File: src/rtl/led_display_scheduler.sv
// Display source arbiter for the 8-digit seven-segment panel: picks display_op from CPU override,
// auto rotation or switches, and serves raw hex or BCD via one shared iterative double-dabble engine.
module led_display_scheduler #(
  parameter int TICK_DIV    = 100_000,
  parameter int DWELL_TICKS = 2000,
  parameter int HOLD_TICKS  = 3000
) (
  input  logic        clk,
  input  logic        rst_n,
  input  logic        led_cpu_enable,
  input  logic [31:0] led_data_in,
  input  logic        auto_mode,
  input  logic [2:0]  sw_op,
  input  logic [31:0] total_cycles,
  input  logic [31:0] uncondi_branch_num,
  input  logic [31:0] condi_branch_num,
  input  logic [31:0] bubble_num,
  input  logic [31:0] ram_display_data_out,
  output logic [2:0]  display_op,
  output logic [31:0] disp_data,
  output logic        disp_valid,
  output logic        bcd_busy,
  output logic        cpu_hold
);

  typedef enum logic [1:0] {S_IDLE, S_LOAD, S_SHIFT, S_DONE} state_t;

  state_t      state_q, state_d;
  logic [31:0] presc_q, dwell_q, hold_cnt_q, cpu_val_q;
  logic        en_q, auto_q, tick, cpu_edge, op_chg;
  logic [2:0]  rot_q, sel;
  logic [31:0] raw_src, bin_src, snap_q, bcd_q, bcd_adj;
  logic [4:0]  cnt_q;
  logic        ovf_q;

  assign tick     = (presc_q == 32'(TICK_DIV - 1));
  assign cpu_edge = led_cpu_enable & ~en_q;

  always_ff @(posedge clk or negedge rst_n) begin
    if (!rst_n) begin
      presc_q    <= '0;
      en_q       <= 1'b0;
      auto_q     <= 1'b0;
      cpu_hold   <= 1'b0;
      hold_cnt_q <= '0;
      cpu_val_q  <= '0;
      rot_q      <= 3'b001;
      dwell_q    <= '0;
    end else begin
      presc_q <= tick ? '0 : presc_q + 32'd1;
      en_q    <= led_cpu_enable;
      auto_q  <= auto_mode;
      // A fresh CPU strobe beats a hold expiring on the same tick.
      if (cpu_edge) begin
        cpu_hold   <= 1'b1;
        hold_cnt_q <= '0;
        cpu_val_q  <= led_data_in;
      end else if (cpu_hold && tick) begin
        if (hold_cnt_q == 32'(HOLD_TICKS - 1)) begin
          cpu_hold   <= 1'b0;
          hold_cnt_q <= '0;
        end else begin
          hold_cnt_q <= hold_cnt_q + 32'd1;
        end
      end
      if (auto_mode && !auto_q) begin
        rot_q   <= 3'b001;
        dwell_q <= '0;
      end else if (auto_mode && !cpu_hold && tick) begin
        if (dwell_q == 32'(DWELL_TICKS - 1)) begin
          dwell_q <= '0;
          case (rot_q)
            3'b001:  rot_q <= 3'b011;
            3'b011:  rot_q <= 3'b111;
            3'b111:  rot_q <= 3'b101;
            3'b101:  rot_q <= 3'b010;
            default: rot_q <= 3'b001;
          endcase
        end else begin
          dwell_q <= dwell_q + 32'd1;
        end
      end
    end
  end

  always_comb begin
    sel = sw_op;
    if (cpu_hold)       sel = 3'b000;
    else if (auto_mode) sel = rot_q;
  end

  assign op_chg = (sel != display_op);

  always_comb begin
    raw_src = '0;
    bin_src = '0;
    case (display_op)
      3'b000:  raw_src = cpu_val_q;
      3'b010:  raw_src = ram_display_data_out;
      3'b001:  bin_src = total_cycles;
      3'b011:  bin_src = uncondi_branch_num;
      3'b111:  bin_src = condi_branch_num;
      3'b101:  bin_src = bubble_num;
      default: raw_src = '0;
    endcase
  end

  always_comb begin
    bcd_adj = bcd_q;
    for (int i = 0; i < 8; i++)
      if (bcd_q[4*i +: 4] >= 4'd5) bcd_adj[4*i +: 4] = bcd_q[4*i +: 4] + 4'd3;
  end

  // Every op with bit 0 set is a statistics counter needing BCD conversion.
  always_comb begin
    state_d = state_q;
    case (state_q)
      S_IDLE:  if (!op_chg && display_op[0]) state_d = S_LOAD;
      S_LOAD:  state_d = op_chg ? S_IDLE : S_SHIFT;
      S_SHIFT: if (op_chg) state_d = S_IDLE;
               else if (cnt_q == 5'd31) state_d = S_DONE;
      S_DONE:  state_d = S_IDLE;
      default: state_d = S_IDLE;
    endcase
  end

  always_ff @(posedge clk or negedge rst_n) begin
    if (!rst_n) state_q <= S_IDLE;
    else        state_q <= state_d;
  end

  assign bcd_busy = (state_q == S_LOAD) || (state_q == S_SHIFT);

  always_ff @(posedge clk or negedge rst_n) begin
    if (!rst_n) begin
      display_op <= 3'b000;
      disp_data  <= '0;
      disp_valid <= 1'b0;
      snap_q     <= '0;
      bcd_q      <= '0;
      cnt_q      <= '0;
      ovf_q      <= 1'b0;
    end else begin
      display_op <= sel;
      if (op_chg) begin
        disp_valid <= 1'b0;
      end else if (!display_op[0]) begin
        disp_data  <= raw_src;
        disp_valid <= 1'b1;
      end else begin
        case (state_q)
          S_LOAD: begin
            snap_q <= bin_src;
            bcd_q  <= '0;
            cnt_q  <= '0;
            ovf_q  <= (bin_src > 32'd99_999_999);
          end
          S_SHIFT: begin
            bcd_q  <= {bcd_adj[30:0], snap_q[31]};
            snap_q <= {snap_q[30:0], 1'b0};
            cnt_q  <= cnt_q + 5'd1;
          end
          S_DONE: begin
            disp_data  <= ovf_q ? 32'h9999_9999 : bcd_q;
            disp_valid <= 1'b1;
          end
          default: ;
        endcase
      end
    end
  end

endmodule

File: config.mk
export PLATFORM = ihp-sg13g2
export DESIGN_NAME = led_display_scheduler
export DESIGN_NICKNAME = d
export VERILOG_FILES = /design/src/rtl/led_display_scheduler.sv
export SDC_FILE = /design/constraint.sdc
export NUM_CORES = 1
export LEC_CHECK = 0
export BUFFER_PORTS_ARGS = -buffer_cell sg13g2_buf_2
export CORE_MARGIN = 25
export CORE_UTILIZATION = 45
export CTS_BUF_LIST = sg13g2_buf_8 sg13g2_buf_16
export CTS_CLUSTER_DIAMETER = 30
export DETAILED_ROUTE_END_ITERATION = 12
export PLACE_DENSITY = 0.69
export SYNTH_ARGS = -nofsm -noshare
export SYNTH_HDL_FRONTEND = slang
export SYNTH_SLANG_ARGS = --single-unit
File: constraint.sdc
create_clock -name clk -period 1.8 [get_ports clk]
set_input_delay 0.18 -clock clk [delete_from_list [all_inputs] [get_ports clk]]
set_output_delay 0.18 -clock clk [all_outputs]
set_load 0.02 [all_outputs]
### Word-level counts from Yosys, hierarchy flattened

Index checks and enable logic that the tools add are counted.
W data, S select, Z words.

| word-level totals | value |
|---|---|
| flip-flop bits (word level) | 242 |
| input port bits | 199 |

| cells by class | value |
|---|---|
| magnitude comparators | 9 |
| add/sub/neg operators | 12 |
| reduce and logical (&&, ||, !) cells | 22 |
| bitwise gates (word level) | 3 |
| equality and inequality tests | 21 |
| multiplexer cells | 40 |

Operators by type and width:

| kind | count |
|---|---|
| $mux W32 | 10 |
| $pmux W32 S2 | 3 |
| $pmux W32 S4 | 1 |
| $add A32 B1 Y32 const B | 3 |
| $eq A32 B11 Y1 const B | 1 |
| $eq A32 B12 Y1 const B | 1 |
| $eq A32 B17 Y1 const B | 1 |
| $ge A4 B3 Y1 const B | 8 |
| $gt A32 B27 Y1 const B | 1 |
| $add A4 B2 Y4 const B | 7 |
| $mux W4 | 7 |
| $mux W3 | 6 |
| $eq A3 B3 Y1 const B | 4 |
| $pmux W3 S4 | 1 |
| $pmux W5 S2 | 1 |
| $reduce_bool A2 Y1 | 5 |
| $eq A3 B2 Y1 const B | 3 |
| $mux W2 | 4 |
| $pmux W2 S4 | 1 |
| $reduce_and A2 Y1 | 4 |
| $eq A3 B1 Y1 const B | 2 |
| $mux W1 | 6 |
| $reduce_and A3 Y1 | 2 |
| $add A5 B1 Y5 const B | 1 |
| 16 further kinds | 24 |

### Depth between registers and ports, before layout

Gate-level depths: netlist (run 1).

| logic depth | value |
|---|---|
| depth after elaboration | 7 |
| mapped depth | 11 |
| depth with buffers taken out | 6 |

### Worst setup path before layout (run 1)

OpenSTA, ideal clock, no wires.

| timing path | value |
|---|---|
| path kind | flip-flop to flip-flop |
| from | register display_op[2] |
| to | register disp_data[10] |
| library setup time | 122 ps |
| path buffers | 4 |
| slack | 287 ps |
| arrival time | 1,391 ps |
| cell stages (with the launch flop) | 11 |
| clock period less this slack | 1,513 ps |
| required time | 1,678 ps |
| path through | dfrbpq_1 buf_2 inv_1 and3_1 or4_1 buf_4 nand2b_1 a21oi_1 buf_2 buf_8 mux2_1 |

| on the way | value |
|---|---|
| word-level cells in the longest chain between the ends | 3 |
| elaborated cells between the ends (all ways) | 7 |
| classes of those cells | eq/ne (2); mux (2); bitwise (1); reduce/logical (2) |

Ends and longest elaborated chain:

| item | line | source |
|---|---|---|
| start, declared | 19 | `output logic [2:0] display_op,` |
| start signal, assigned | 144 | `display_op <= sel;` |
| $eq A3 B2 Y1, or another cell as far along | 97 | `case (display_op)` |
| $pmux W32 S2 / $not A1 Y1 (equally long branches) | - |  |
| $mux W32 / $reduce_and A2 Y1 (equally long branches) | - |  |
| end signal, assigned | 148 | `disp_data <= raw_src;` |
| end signal, assigned | 164 | `disp_data <= ovf_q ? 32'h9999_9999 : bcd_q;` |
| end, declared | 20 | `output logic [31:0] disp_data,` |

Parallel ways exist; a longest one is shown, timed or not.
A chain may end at the register's enable or synchronous reset.

### Final worst setup path (run 1)

| timing path | value |
|---|---|
| from | input port auto_mode |
| to | register bcd_q[13] |

| on the way | value |
|---|---|
| word-level cells in the longest chain between the ends | 5 |

Ends and longest elaborated chain:

| item | line | source |
|---|---|---|
| start, declared | 12 | `input logic auto_mode,` |
| $mux W3 | 89 | `else if (auto_mode) sel = rot_q;` |
| $mux W3 | 88 | `if (cpu_hold) sel = 3'b000;` |
| $ne A3 B3 Y1 | 92 | `assign op_chg = (sel != display_op);` |
| $not A1 Y1 (no source line) | - |  |
| $reduce_and A3 Y1 (no source line) | - |  |
| end signal, assigned | 159 | `bcd_q <= {bcd_adj[30:0], snap_q[31]};` |
| end, declared | 32 | `logic [31:0] raw_src, bin_src, snap_q, bcd_q, bcd_adj;` |

No other way between the ends.

==> run metrics, run 1 <==
Worst Skew=0.00818 ns; total CTS buffers=87; cell at the slowest stage of the critical path=dlygate4sd3_1; crit path cell chain=dlygate4sd3_1, buf_2, mux2_1, and3_1, or4_1, buf_1, or3_1, buf_1, buf_2, a22oi_1, o21ai_1; min-delay src=ram_display_data_out[4]; Starting Density=45.9%; Pre-antenna DRT Iters=4; Worst Max-Slew Pin Slew=0.332 ns; drt wl/cell=31.4 um; fin cells=1,777; Hold/Removal Path Class=in2reg; Final Hold Vio Count=0; peak supply drop=21.7 mV; GPL Wtd Cong=0.591; Net Sw Frac=16.2%; Die Y-Extent=281 um; Critical Path RT=2.07 ns; Core Region=52,100 um2; Synth-to-Final Area Change=32.4%; outcome=finished, violations left; largest net degree at the start of global routing=17; share of layout cells above drive strength 1=22.8%; placed cell count=1,600; Core Rows=60; Post-DP Area=26,200 um2; Syn Nets=1,528; max-cap violations=0; grt ovf=0; DP HPWL=41.4 mm; hold slack final=0.0763 ns; Hold Path Depth=4; post-route DRC violation count=0; CTS root buf=buf_8; critical path class=in2reg; Syn Area/Cell=18.0 um2; Clk pwr share=57.3%; most frequent cells in the layout=buf_2, dfrbpq_1, nand2_1, o21ai_1, buf_1; Worst R2R End=bcd_q[13]; Slew HR=86.8%; FMAX=0.582 GHz; RR Startpoint=cpu_hold; Metal3 Routed Length=23.6 mm; Top Layer Used=Metal4; Largest delay share family, worst path=buffers and inverters; Detail Route Antenna Nets=0; layout net count=1,924; Die X=281 um; PwrDens=617 nW/um2; crit end category=flop; CTS tree=done; IO Count=237; Period minus WS final=1.72 ns; Synth warnings=1; switching pwr=3180 uW; max-fanout violation count=1; DR iter-0 viols=748; # setup viols final=0; Crit Path Max Fanout=8; final worst slack=0.0816 ns; register area share after synthesis=49.5%; Top FF cell, synth=dfrbpq_1; FF+latch count, synth=242; Critical Path AT=1.99 ns; Leakage=1.57 uW; Max Buffers Root-to-Sink=3; first-pass GRT wire length=83.4 mm; clock sinks=242; Worst-Skew Late Latency=0.39 ns; most common library cell in the layout ignoring fill and taps=buf_2; slowest stage delay, CP=0.34 ns; combinational share of power=3.9%; Via Count=11,406; share of power burned in registers=38.8%; aggregate global-route resource usage=9.06%; CP bufs+invs=5; Metal2 wire length=30.5 mm; Tcrit/Tclk final=95.5%; Clk pin slew, worst setup/hold paths=0.02 ns; setup slack at placement=0.0390 ns; WHS Endpoint=disp_data[4]; number of global-route vias before repair=11,595; initial antenna violation count=0; Routed WL=55.8 mm; R2R depth=9; Port Buffers=236; Tapcells=0; failing checks=max-fanout violations; Gate Count Post-Synth=1,329; Syn Std Cell Area=24,000 um2; Via-to-Cell Ratio=6.42; Metal4 wire length=1.63 mm; total chip power=19,600 uW; Int Pwr=16,400 uW; R2R Setup Slk=0.15 ns; CP startpoint kind=input pin; distinct cell type count after synthesis=33; Pins Over Slew Limit=0; post-route cell area=31,700 um2; H-tree Lvls=4; antenna diode count=0; DIE AREA=78,800 um2
==> how the worst max path moves through the flow <==
stage	to	start	depth (start not counted)
6_report	bcd_q[13]	auto_mode	11
5_1_grt	bcd_q[13]	auto_mode	11
4_1_cts	dwell_q[14]	presc_q[27]	7
3_5_place_dp	snap_q[28]	auto_mode	9
3_3_place_gp	bcd_q[21]	auto_mode	10
2_1_floorplan	disp_data[10]	display_op[2]	10
==> kinds of logic after synthesis <==
kind of cell,after synthesis,synth area share (%)
simple gates,482,18.1
compound gates,262,10.7
flops,242,49.5
buf+inv,152,5.69
mux,109,11.0
xor+xnor,82,4.97
==> what timing repair did <==
item,CTS,global route
endpoints found under the setup margin,0,35
hold buffers,34,0
hold endpoints to repair,34,0
setup buffers,0,2
resized for setup,0,2
==> final cells by class <==
class,count,area (um2)
multi-input combinational,935,10800
clock inverter,28,178
fill,2493,20400
timing repair buffer,441,4060
clock buffer,113,4780
sequential,242,11900
inverter,18,98.0
==> worst reg2reg max path: cells and delay by family (launching register included) <==
family,cells,stage delay (ns)
flip-flops,1,0.22
AO/OA/AOI/OAI,2,0.18
AND/OR/NAND/NOR,3,0.57
buffers and inverters,4,0.55
==> synthesized netlist by cell type (all sizes together) (33+ instances only) <==
library cell / number / area, um2
buf: 134 / 1260
nand3: 38 / 345
xor2: 51 / 740
nand2: 140 / 1020
dfrbpq: 242 / 11900
mux4: 33 / 1260
nor2: 83 / 602
and2: 55 / 499
o21ai: 136 / 1230
a22oi: 92 / 998
mux2: 76 / 1380
==> sequential cells by signal, indices dropped and copies added, names as in the netlist <==
| name | cells |
|---|---|
| bcd_q | 32 |
| cpu_val_q | 32 |
| disp_data | 32 |
| dwell_q | 32 |
| hold_cnt_q | 32 |
| presc_q | 32 |
| snap_q | 32 |
| cnt_q | 5 |
| display_op | 3 |
| rot_q | 3 |
| state_q | 2 |
| auto_q | 1 |
| cpu_hold | 1 |
| disp_valid | 1 |
| en_q | 1 |
| ovf_q | 1 |
==> power groups by stage <==
stage,sequential [uW],combinational [uW],clock (uW)
3_3_place_gp,7620,695,0
2_1_floorplan,7660,247,0
3_5_place_dp,7630,705,0
4_1_cts,7580,759,11200
5_1_grt,7600,820,11500
6_report,7580,763,11200
==> routing by layer <==
metal | up-vias | GRT usage (%)
Metal1 | 5781 | -
Metal2 | 5321 | 23.4
Metal3 | 304 | 13.7
Metal4 | 0 | 0.132
Metal5 | - | 0
==> stage by stage <==
stage | utilization [%] | setup TNS (ns)
2_1_floorplan | - | 0
3_3_place_gp | 50.2 | 0
3_5_place_dp | 50.2 | 0
4_1_cts | 60.8 | 0
5_1_grt | 60.8 | -0.000570
6_report | 60.8 | 0
Power figures use the tool's default switching activity.
==> run 2, diff against run 1 <==
==> constraint.sdc (replaced) <==
create_clock -name clk -period 1.7 [get_ports clk]
set_input_delay 0.17 -clock clk [delete_from_list [all_inputs] [get_ports clk]]
set_output_delay 0.17 -clock clk [all_outputs]
set_load 0.02 [all_outputs]
==> run metrics, run 2 (synthesis gave the netlist of run 1 again) <==
Port Buffers=236 (unchanged); Detail Route Antenna Nets=0 (unchanged); Worst-Skew Late Latency=0.40 ns (was 0.39 ns); hold slack final=0.0571 ns (was 0.0763 ns); failing checks=max-fanout violations (unchanged); initial antenna violation count=0 (unchanged); Period minus WS final=1.65 ns; CTS tree=done (unchanged); number of global-route vias before repair=11,864 (was 11,595); antenna diode count=0 (unchanged); cell at the slowest stage of the critical path=or4_1 (was dlygate4sd3_1); fin cells=1,814 (was 1,777); IO Count=237 (unchanged); most frequent cells in the layout=buf_2, dfrbpq_1, buf_1, nand2_1, o21ai_1 (was buf_2, dfrbpq_1, nand2_1, o21ai_1, buf_1); Via-to-Cell Ratio=6.47 (was 6.42); H-tree Lvls=4 (unchanged); Core Region=52,100 um2 (unchanged); # setup viols final=0 (unchanged); largest net degree at the start of global routing=17 (unchanged); Worst Skew=0.0204 ns (was 0.00818 ns); most common library cell in the layout ignoring fill and taps=buf_2 (unchanged); Synth-to-Final Area Change=34.0% (was 32.4%); post-route DRC violation count=0 (unchanged); outcome=finished, violations left (unchanged); Max Buffers Root-to-Sink=3 (unchanged); Core Rows=60 (unchanged); CP startpoint kind=flop (was input pin); most used cell, CP=buf_2; DR iter-0 viols=815 (was 748); share of layout cells above drive strength 1=24.2% (was 22.8%); clock sinks=242 (unchanged); Clk pin slew, worst setup/hold paths=0.02 ns (about the same); critical path class=reg2reg (was in2reg); Setup TNS=0 ns (unchanged); crit path cell chain=mux2_1, and3_1, or4_1, buf_2, or3_1, buf_1, buf_4, buf_2, a22oi_1, o21ai_1 (was dlygate4sd3_1, buf_2, mux2_1, and3_1, or4_1, buf_1, or3_1, buf_1, buf_2, a22oi_1, o21ai_1); peak supply drop=14.4 mV (was 21.7 mV); Crit Path Max Fanout=8 (unchanged); slowest stage delay, CP=0.25 ns (was 0.34 ns); drt wl/cell=31.0 um (was 31.4 um); RSZ-0062 raised after global routing=yes; Critical Path AT=1.93 ns (was 1.99 ns); aggregate global-route resource usage=9.05% (was 9.06%); CTS root buf=buf_8 (unchanged); Slew HR=83.9% (was 86.8%); max-fanout violation count=1 (unchanged); Tcrit/Tclk final=97.1%; Leakage=1.55 uW (was 1.57 uW); Routed WL=56.2 mm (was 55.8 mm); DIE AREA=78,800 um2 (unchanged); Die Y-Extent=281 um (unchanged); final worst slack=0.0491 ns (was 0.0816 ns); layout net count=1,953 (was 1,924); grt ovf=0 (unchanged); Final Hold Vio Count=0 (unchanged); Pre-antenna DRT Iters=4 (unchanged); crit end category=flop (unchanged); Hold/Removal Path Class=in2async (was in2reg); PwrDens=640 nW/um2 (was 617 nW/um2); GPL Wtd Cong=0.593 (was 0.591); Via Count=11,743 (was 11,406); first-pass GRT wire length=83.8 mm (was 83.4 mm); Worst Max-Slew Pin Slew=0.404 ns (was 0.332 ns); Pins Over Slew Limit=0 (unchanged); DP HPWL=41.6 mm (was 41.4 mm); max-cap violations=0 (unchanged); Starting Density=45.9% (unchanged); setup slack at placement=-0.0959 ns (was 0.0390 ns); Die X=281 um (unchanged); Critical Path RT=1.98 ns (was 2.07 ns); Tapcells=0 (unchanged); total CTS buffers=86 (was 87); FMAX=0.606 GHz; placed cell count=1,626 (was 1,600)
run 2: cell types whose count changed in the layout (fill, tap and decap cells not counted):
cell | previous run | this run
inv_2 | 8 | 23
buf_1 | 136 | 148
buf_2 | 265 | 273
buf_4 | 3 | 8
inv_1 | 36 | 31
nor4_1 | 25 | 22
nor4_2 | 5 | 8
buf_8 | 19 | 20
inv_4 | 2 | 3
nor3_1 | 11 | 10
nor3_2 | 3 | 4
run 2: worst paths after layout:
check / start / endpoint / slack [ns] / cells after the start
worst min-delay path: rst_n / hold_cnt_q[5] / 0.06 / 1
worst min register to register: snap_q[11] / snap_q[11] / 0.28 / 2
worst max-delay path: rot_q[1] / bcd_q[5] / 0.05 / 10
max in group asynchronous: rst_n / disp_data[7] / 1.02 / 4
worst max register to register: rot_q[1] / bcd_q[5] / 0.05 / 10
min in group clk: ram_display_data_out[3] / disp_data[3] / 0.06 / 4
run 2: final cells by class:
cell class | instances | area, um2
Clock buffer | 109 | 4660
Clock inverter | 39 | 269
Fill cell | 2488 | 20000
Inverter | 18 | 99.8
Multi-Input combinational cell | 935 | 10800
Sequential cell | 242 | 11900
Timing Repair Buffer | 471 | 4430
run 2: metrics by stage:
stage	area (um2)	power [uW]	utilization, %
2_1_floorplan	24000	8370	-
3_3_place_gp	26500	8810	50.8
3_5_place_dp	26500	8820	50.8
4_1_cts	32000	20600	61.4
5_1_grt	32100	21000	61.6
6_report	32100	20600	61.6
run 2: timing repair:
item	4_1_cts	5_1_grt
setup endpoints to repair	4	66
pin swaps	1	3
resized for setup	1	10
endpoints found under the hold margin	34	0
gates cloned	0	0
hold buffers	34	0
setup buffers	1	5
run 2: layer usage:
layer	vias to the layer above	routed length, um	global-route usage [%]	part of all wire, %
Metal5	-	0	0	0
Metal4	0	2060	0.258	3.7
Metal3	317	24000	13.7	43
Metal2	5562	30100	23.3	54
Metal1	5864	-	-	-
run 2: report_power, final:
part / internal (uW) / total, uW / switching, uW
Sequential: 7940 / 8030 / 90.7
Clock: 8820 / 11700 / 2910
Combinational: 424 / 808 / 383
Total: 17200 / 20600 / 3380
run 2: worst max-delay path, delay by kind of cell (launching register included):
family                 cells  cell delay, ns
DFF                        1            0.21
and+or+nand+nor            3            0.55
buffers and inverters      4            0.46
muxes                      1            0.16
AOI/OAI and AO/OA          2            0.17
==> run 3, diff against run 2 <==
--- a/config.mk
+++ b/config.mk
@@ -6,12 +6,14 @@
 export NUM_CORES = 1
 export LEC_CHECK = 0
 export BUFFER_PORTS_ARGS = -buffer_cell sg13g2_buf_2
+export CELL_PAD_IN_SITES_DETAIL_PLACEMENT = 1
+export CELL_PAD_IN_SITES_GLOBAL_PLACEMENT = 1
 export CORE_MARGIN = 25
-export CORE_UTILIZATION = 45
+export CORE_UTILIZATION = 42
 export CTS_BUF_LIST = sg13g2_buf_8 sg13g2_buf_16
 export CTS_CLUSTER_DIAMETER = 30
 export DETAILED_ROUTE_END_ITERATION = 12
-export PLACE_DENSITY = 0.69
+export PLACE_DENSITY = 0.81
 export SYNTH_ARGS = -nofsm -noshare
 export SYNTH_HDL_FRONTEND = slang
 export SYNTH_SLANG_ARGS = --single-unit
==> constraint.sdc (replaced) <==
create_clock -name clk -period 1.4 [get_ports clk]
set_input_delay 0.14 -clock clk [delete_from_list [all_inputs] [get_ports clk]]
set_output_delay 0.14 -clock clk [all_outputs]
set_load 0.02 [all_outputs]
==> run metrics, run 3 (synthesis gave the netlist of run 1 again) <==
outcome=finished, violations left (unchanged); failing checks=max-fanout violations, negative setup slack (was max-fanout violations); H-tree Lvls=4 (unchanged); Die Y-Extent=289 um (was 281 um); max-cap violations=0 (unchanged); CTS tree=done (unchanged); Port Buffers=236 (unchanged); Routed WL=88.1 mm (was 56.2 mm); final worst slack=-0.288 ns (was 0.0491 ns); FMAX=0.592 GHz (was 0.606 GHz); layout net count=2,111 (was 1,953); Hold/Removal Path Class=in2async (unchanged); Worst-Skew Late Latency=0.41 ns (was 0.40 ns); Via-to-Cell Ratio=7.33 (was 6.47); FF/Latch Area=11,900 um2 (about the same); Die X=289 um (was 281 um); Crit Path Max Fanout=5 (was 8); aggregate global-route resource usage=12.4% (was 9.05%); drt wl/cell=44.8 um (was 31.0 um); Via Count=14,419 (was 11,743); Tapcells=0 (unchanged); peak supply drop=25.6 mV (was 14.4 mV); total CTS buffers=87 (was 86); Slew HR=82.8% (was 83.9%); Critical Path RT=1.67 ns (was 1.98 ns); Worst Max-Slew Pin Slew=0.430 ns (was 0.404 ns); number of global-route vias before repair=14,072 (was 11,864); initial antenna violation count=0 (unchanged); Final Hold Vio Count=0 (unchanged); first-pass GRT wire length=119 mm (was 83.8 mm); largest net degree at the start of global routing=17 (unchanged); DIE AREA=83,400 um2 (was 78,800 um2); GPL Wtd Cong=0.618 (was 0.593); Max Buffers Root-to-Sink=3 (unchanged); antenna diode count=0 (unchanged); DP HPWL=47.4 mm (was 41.6 mm); post-route DRC violation count=0 (unchanged); total chip power=25,400 uW (was 20,600 uW); Pins Over Slew Limit=0 (unchanged); Core Region=55,800 um2 (was 52,100 um2); clock sinks=242 (unchanged); RSZ-0062 raised after global routing=yes (unchanged); Leakage=1.43 uW (was 1.55 uW); crit end category=flop (unchanged); Synth-to-Final Area Change=46.1% (was 34.0%); Core Rows=62 (was 60); CP startpoint kind=flop (unchanged); most frequent cells in the layout=buf_2, buf_1, dfrbpq_1, o21ai_1, buf_16 (was buf_2, dfrbpq_1, buf_1, nand2_1, o21ai_1); share of layout cells above drive strength 1=30.0% (was 24.2%); Worst Skew=0.0179 ns (was 0.0204 ns); Pre-antenna DRT Iters=5 (was 4); Tcrit/Tclk final=121% (was 97.1%); most common library cell in the layout ignoring fill and taps=buf_2 (unchanged); Layout fillers=3,313 (was 2,488); DR iter-0 viols=1,530 (was 815); PwrDens=726 nW/um2 (was 640 nW/um2); R2R depth=10 (unchanged); Period minus WS final=1.69 ns (was 1.65 ns); # setup viols final=182 (was 0); Critical Path AT=1.96 ns (was 1.93 ns); Starting Density=42.9% (was 45.9%); CTS root buf=buf_8 (unchanged); critical path class=reg2reg (unchanged); Final Util=62.7% (was 61.6%); Clk pin slew, worst setup/hold paths=0.02 ns (about the same); Detail Route Antenna Nets=0 (unchanged); multi-input logic area=11,100 um2 (was 10,800 um2); grt ovf=0 (unchanged); IO Count=237 (unchanged); max-fanout violation count=1 (unchanged)
==> run 3: area by class of cell <==
type	instances	share of cell area, %
sequential	242	33.9
multi-input combinational	935	31.8
timing repair buffer	628	20.0
clock buffer	108	13.2
clock inverter	36	0.674
inverter	18	0.285
==> run 3: metal layers <==
layer / wire length (um) / vias up / global-route usage [%]
Metal1: - / 6182 / -
Metal2: 44700 / 7191 / 32.4
Metal3: 33700 / 1024 / 17.2
Metal4: 9560 / 22 / 1.71
Metal5: 118 / - / 0
==> run 3: timing repair <==
action	CTS	global route
hold buffers	38	0
endpoints found under the hold margin	38	0
pin swaps	87	37
setup buffers	32	27
gates resized for setup	118	67
endpoints found under the setup margin	179	189
==> run 3: final timing paths <==
| kind | startpoint | end | slack, ns |
|---|---|---|---|
| min in group clk | ram_display_data_out[5] | disp_data[5] | 0.03 |
| max in group asynchronous | rst_n | bcd_q[27] | 0.60 |
| setup / recovery | rot_q[2] | bcd_q[0] | -0.29 |
| hold / removal | rst_n | cpu_val_q[25] | 0.03 |
| hold reg to reg | snap_q[1] | snap_q[1] | 0.29 |
| setup reg to reg | rot_q[2] | bcd_q[0] | -0.29 |
==> run 3: power breakdown <==
part | total, uW | switching (uW) | internal [uW]
combinational | 1080 | 538 | 540
clock | 14600 | 3910 | 10600
sequential | 9770 | 134 | 9640
==> run 3: per-stage QoR <==
step	hold WS, ns	setup slack, ns	setup TNS, ns	cells	cell area, um2
finish	0.0301	-0.288	-32.45	1967	35000
global route	0.0120	-0.395	-45.02	1967	35000
CTS	0.000148	-0.150	-13.54	1943	34400
detailed placement	0.246	-0.171	-12.96	1731	27700
global placement	0.238	-0.106	-7.46	1730	27700
floorplan	0.172	-0.0284	-0.0304	1329	24100
==> run 3: critical path: stages (launching register included) <==
cell and delay, ns:
dfrbpq_2 0.19, mux2_2 0.17, and3_1 0.09, or4_1 0.29
buf_8 0.12, buf_8 0.08, or2_2 0.18, buf_1 0.11
buf_1 0.09, nor2_2 0.11, o21ai_1 0.11
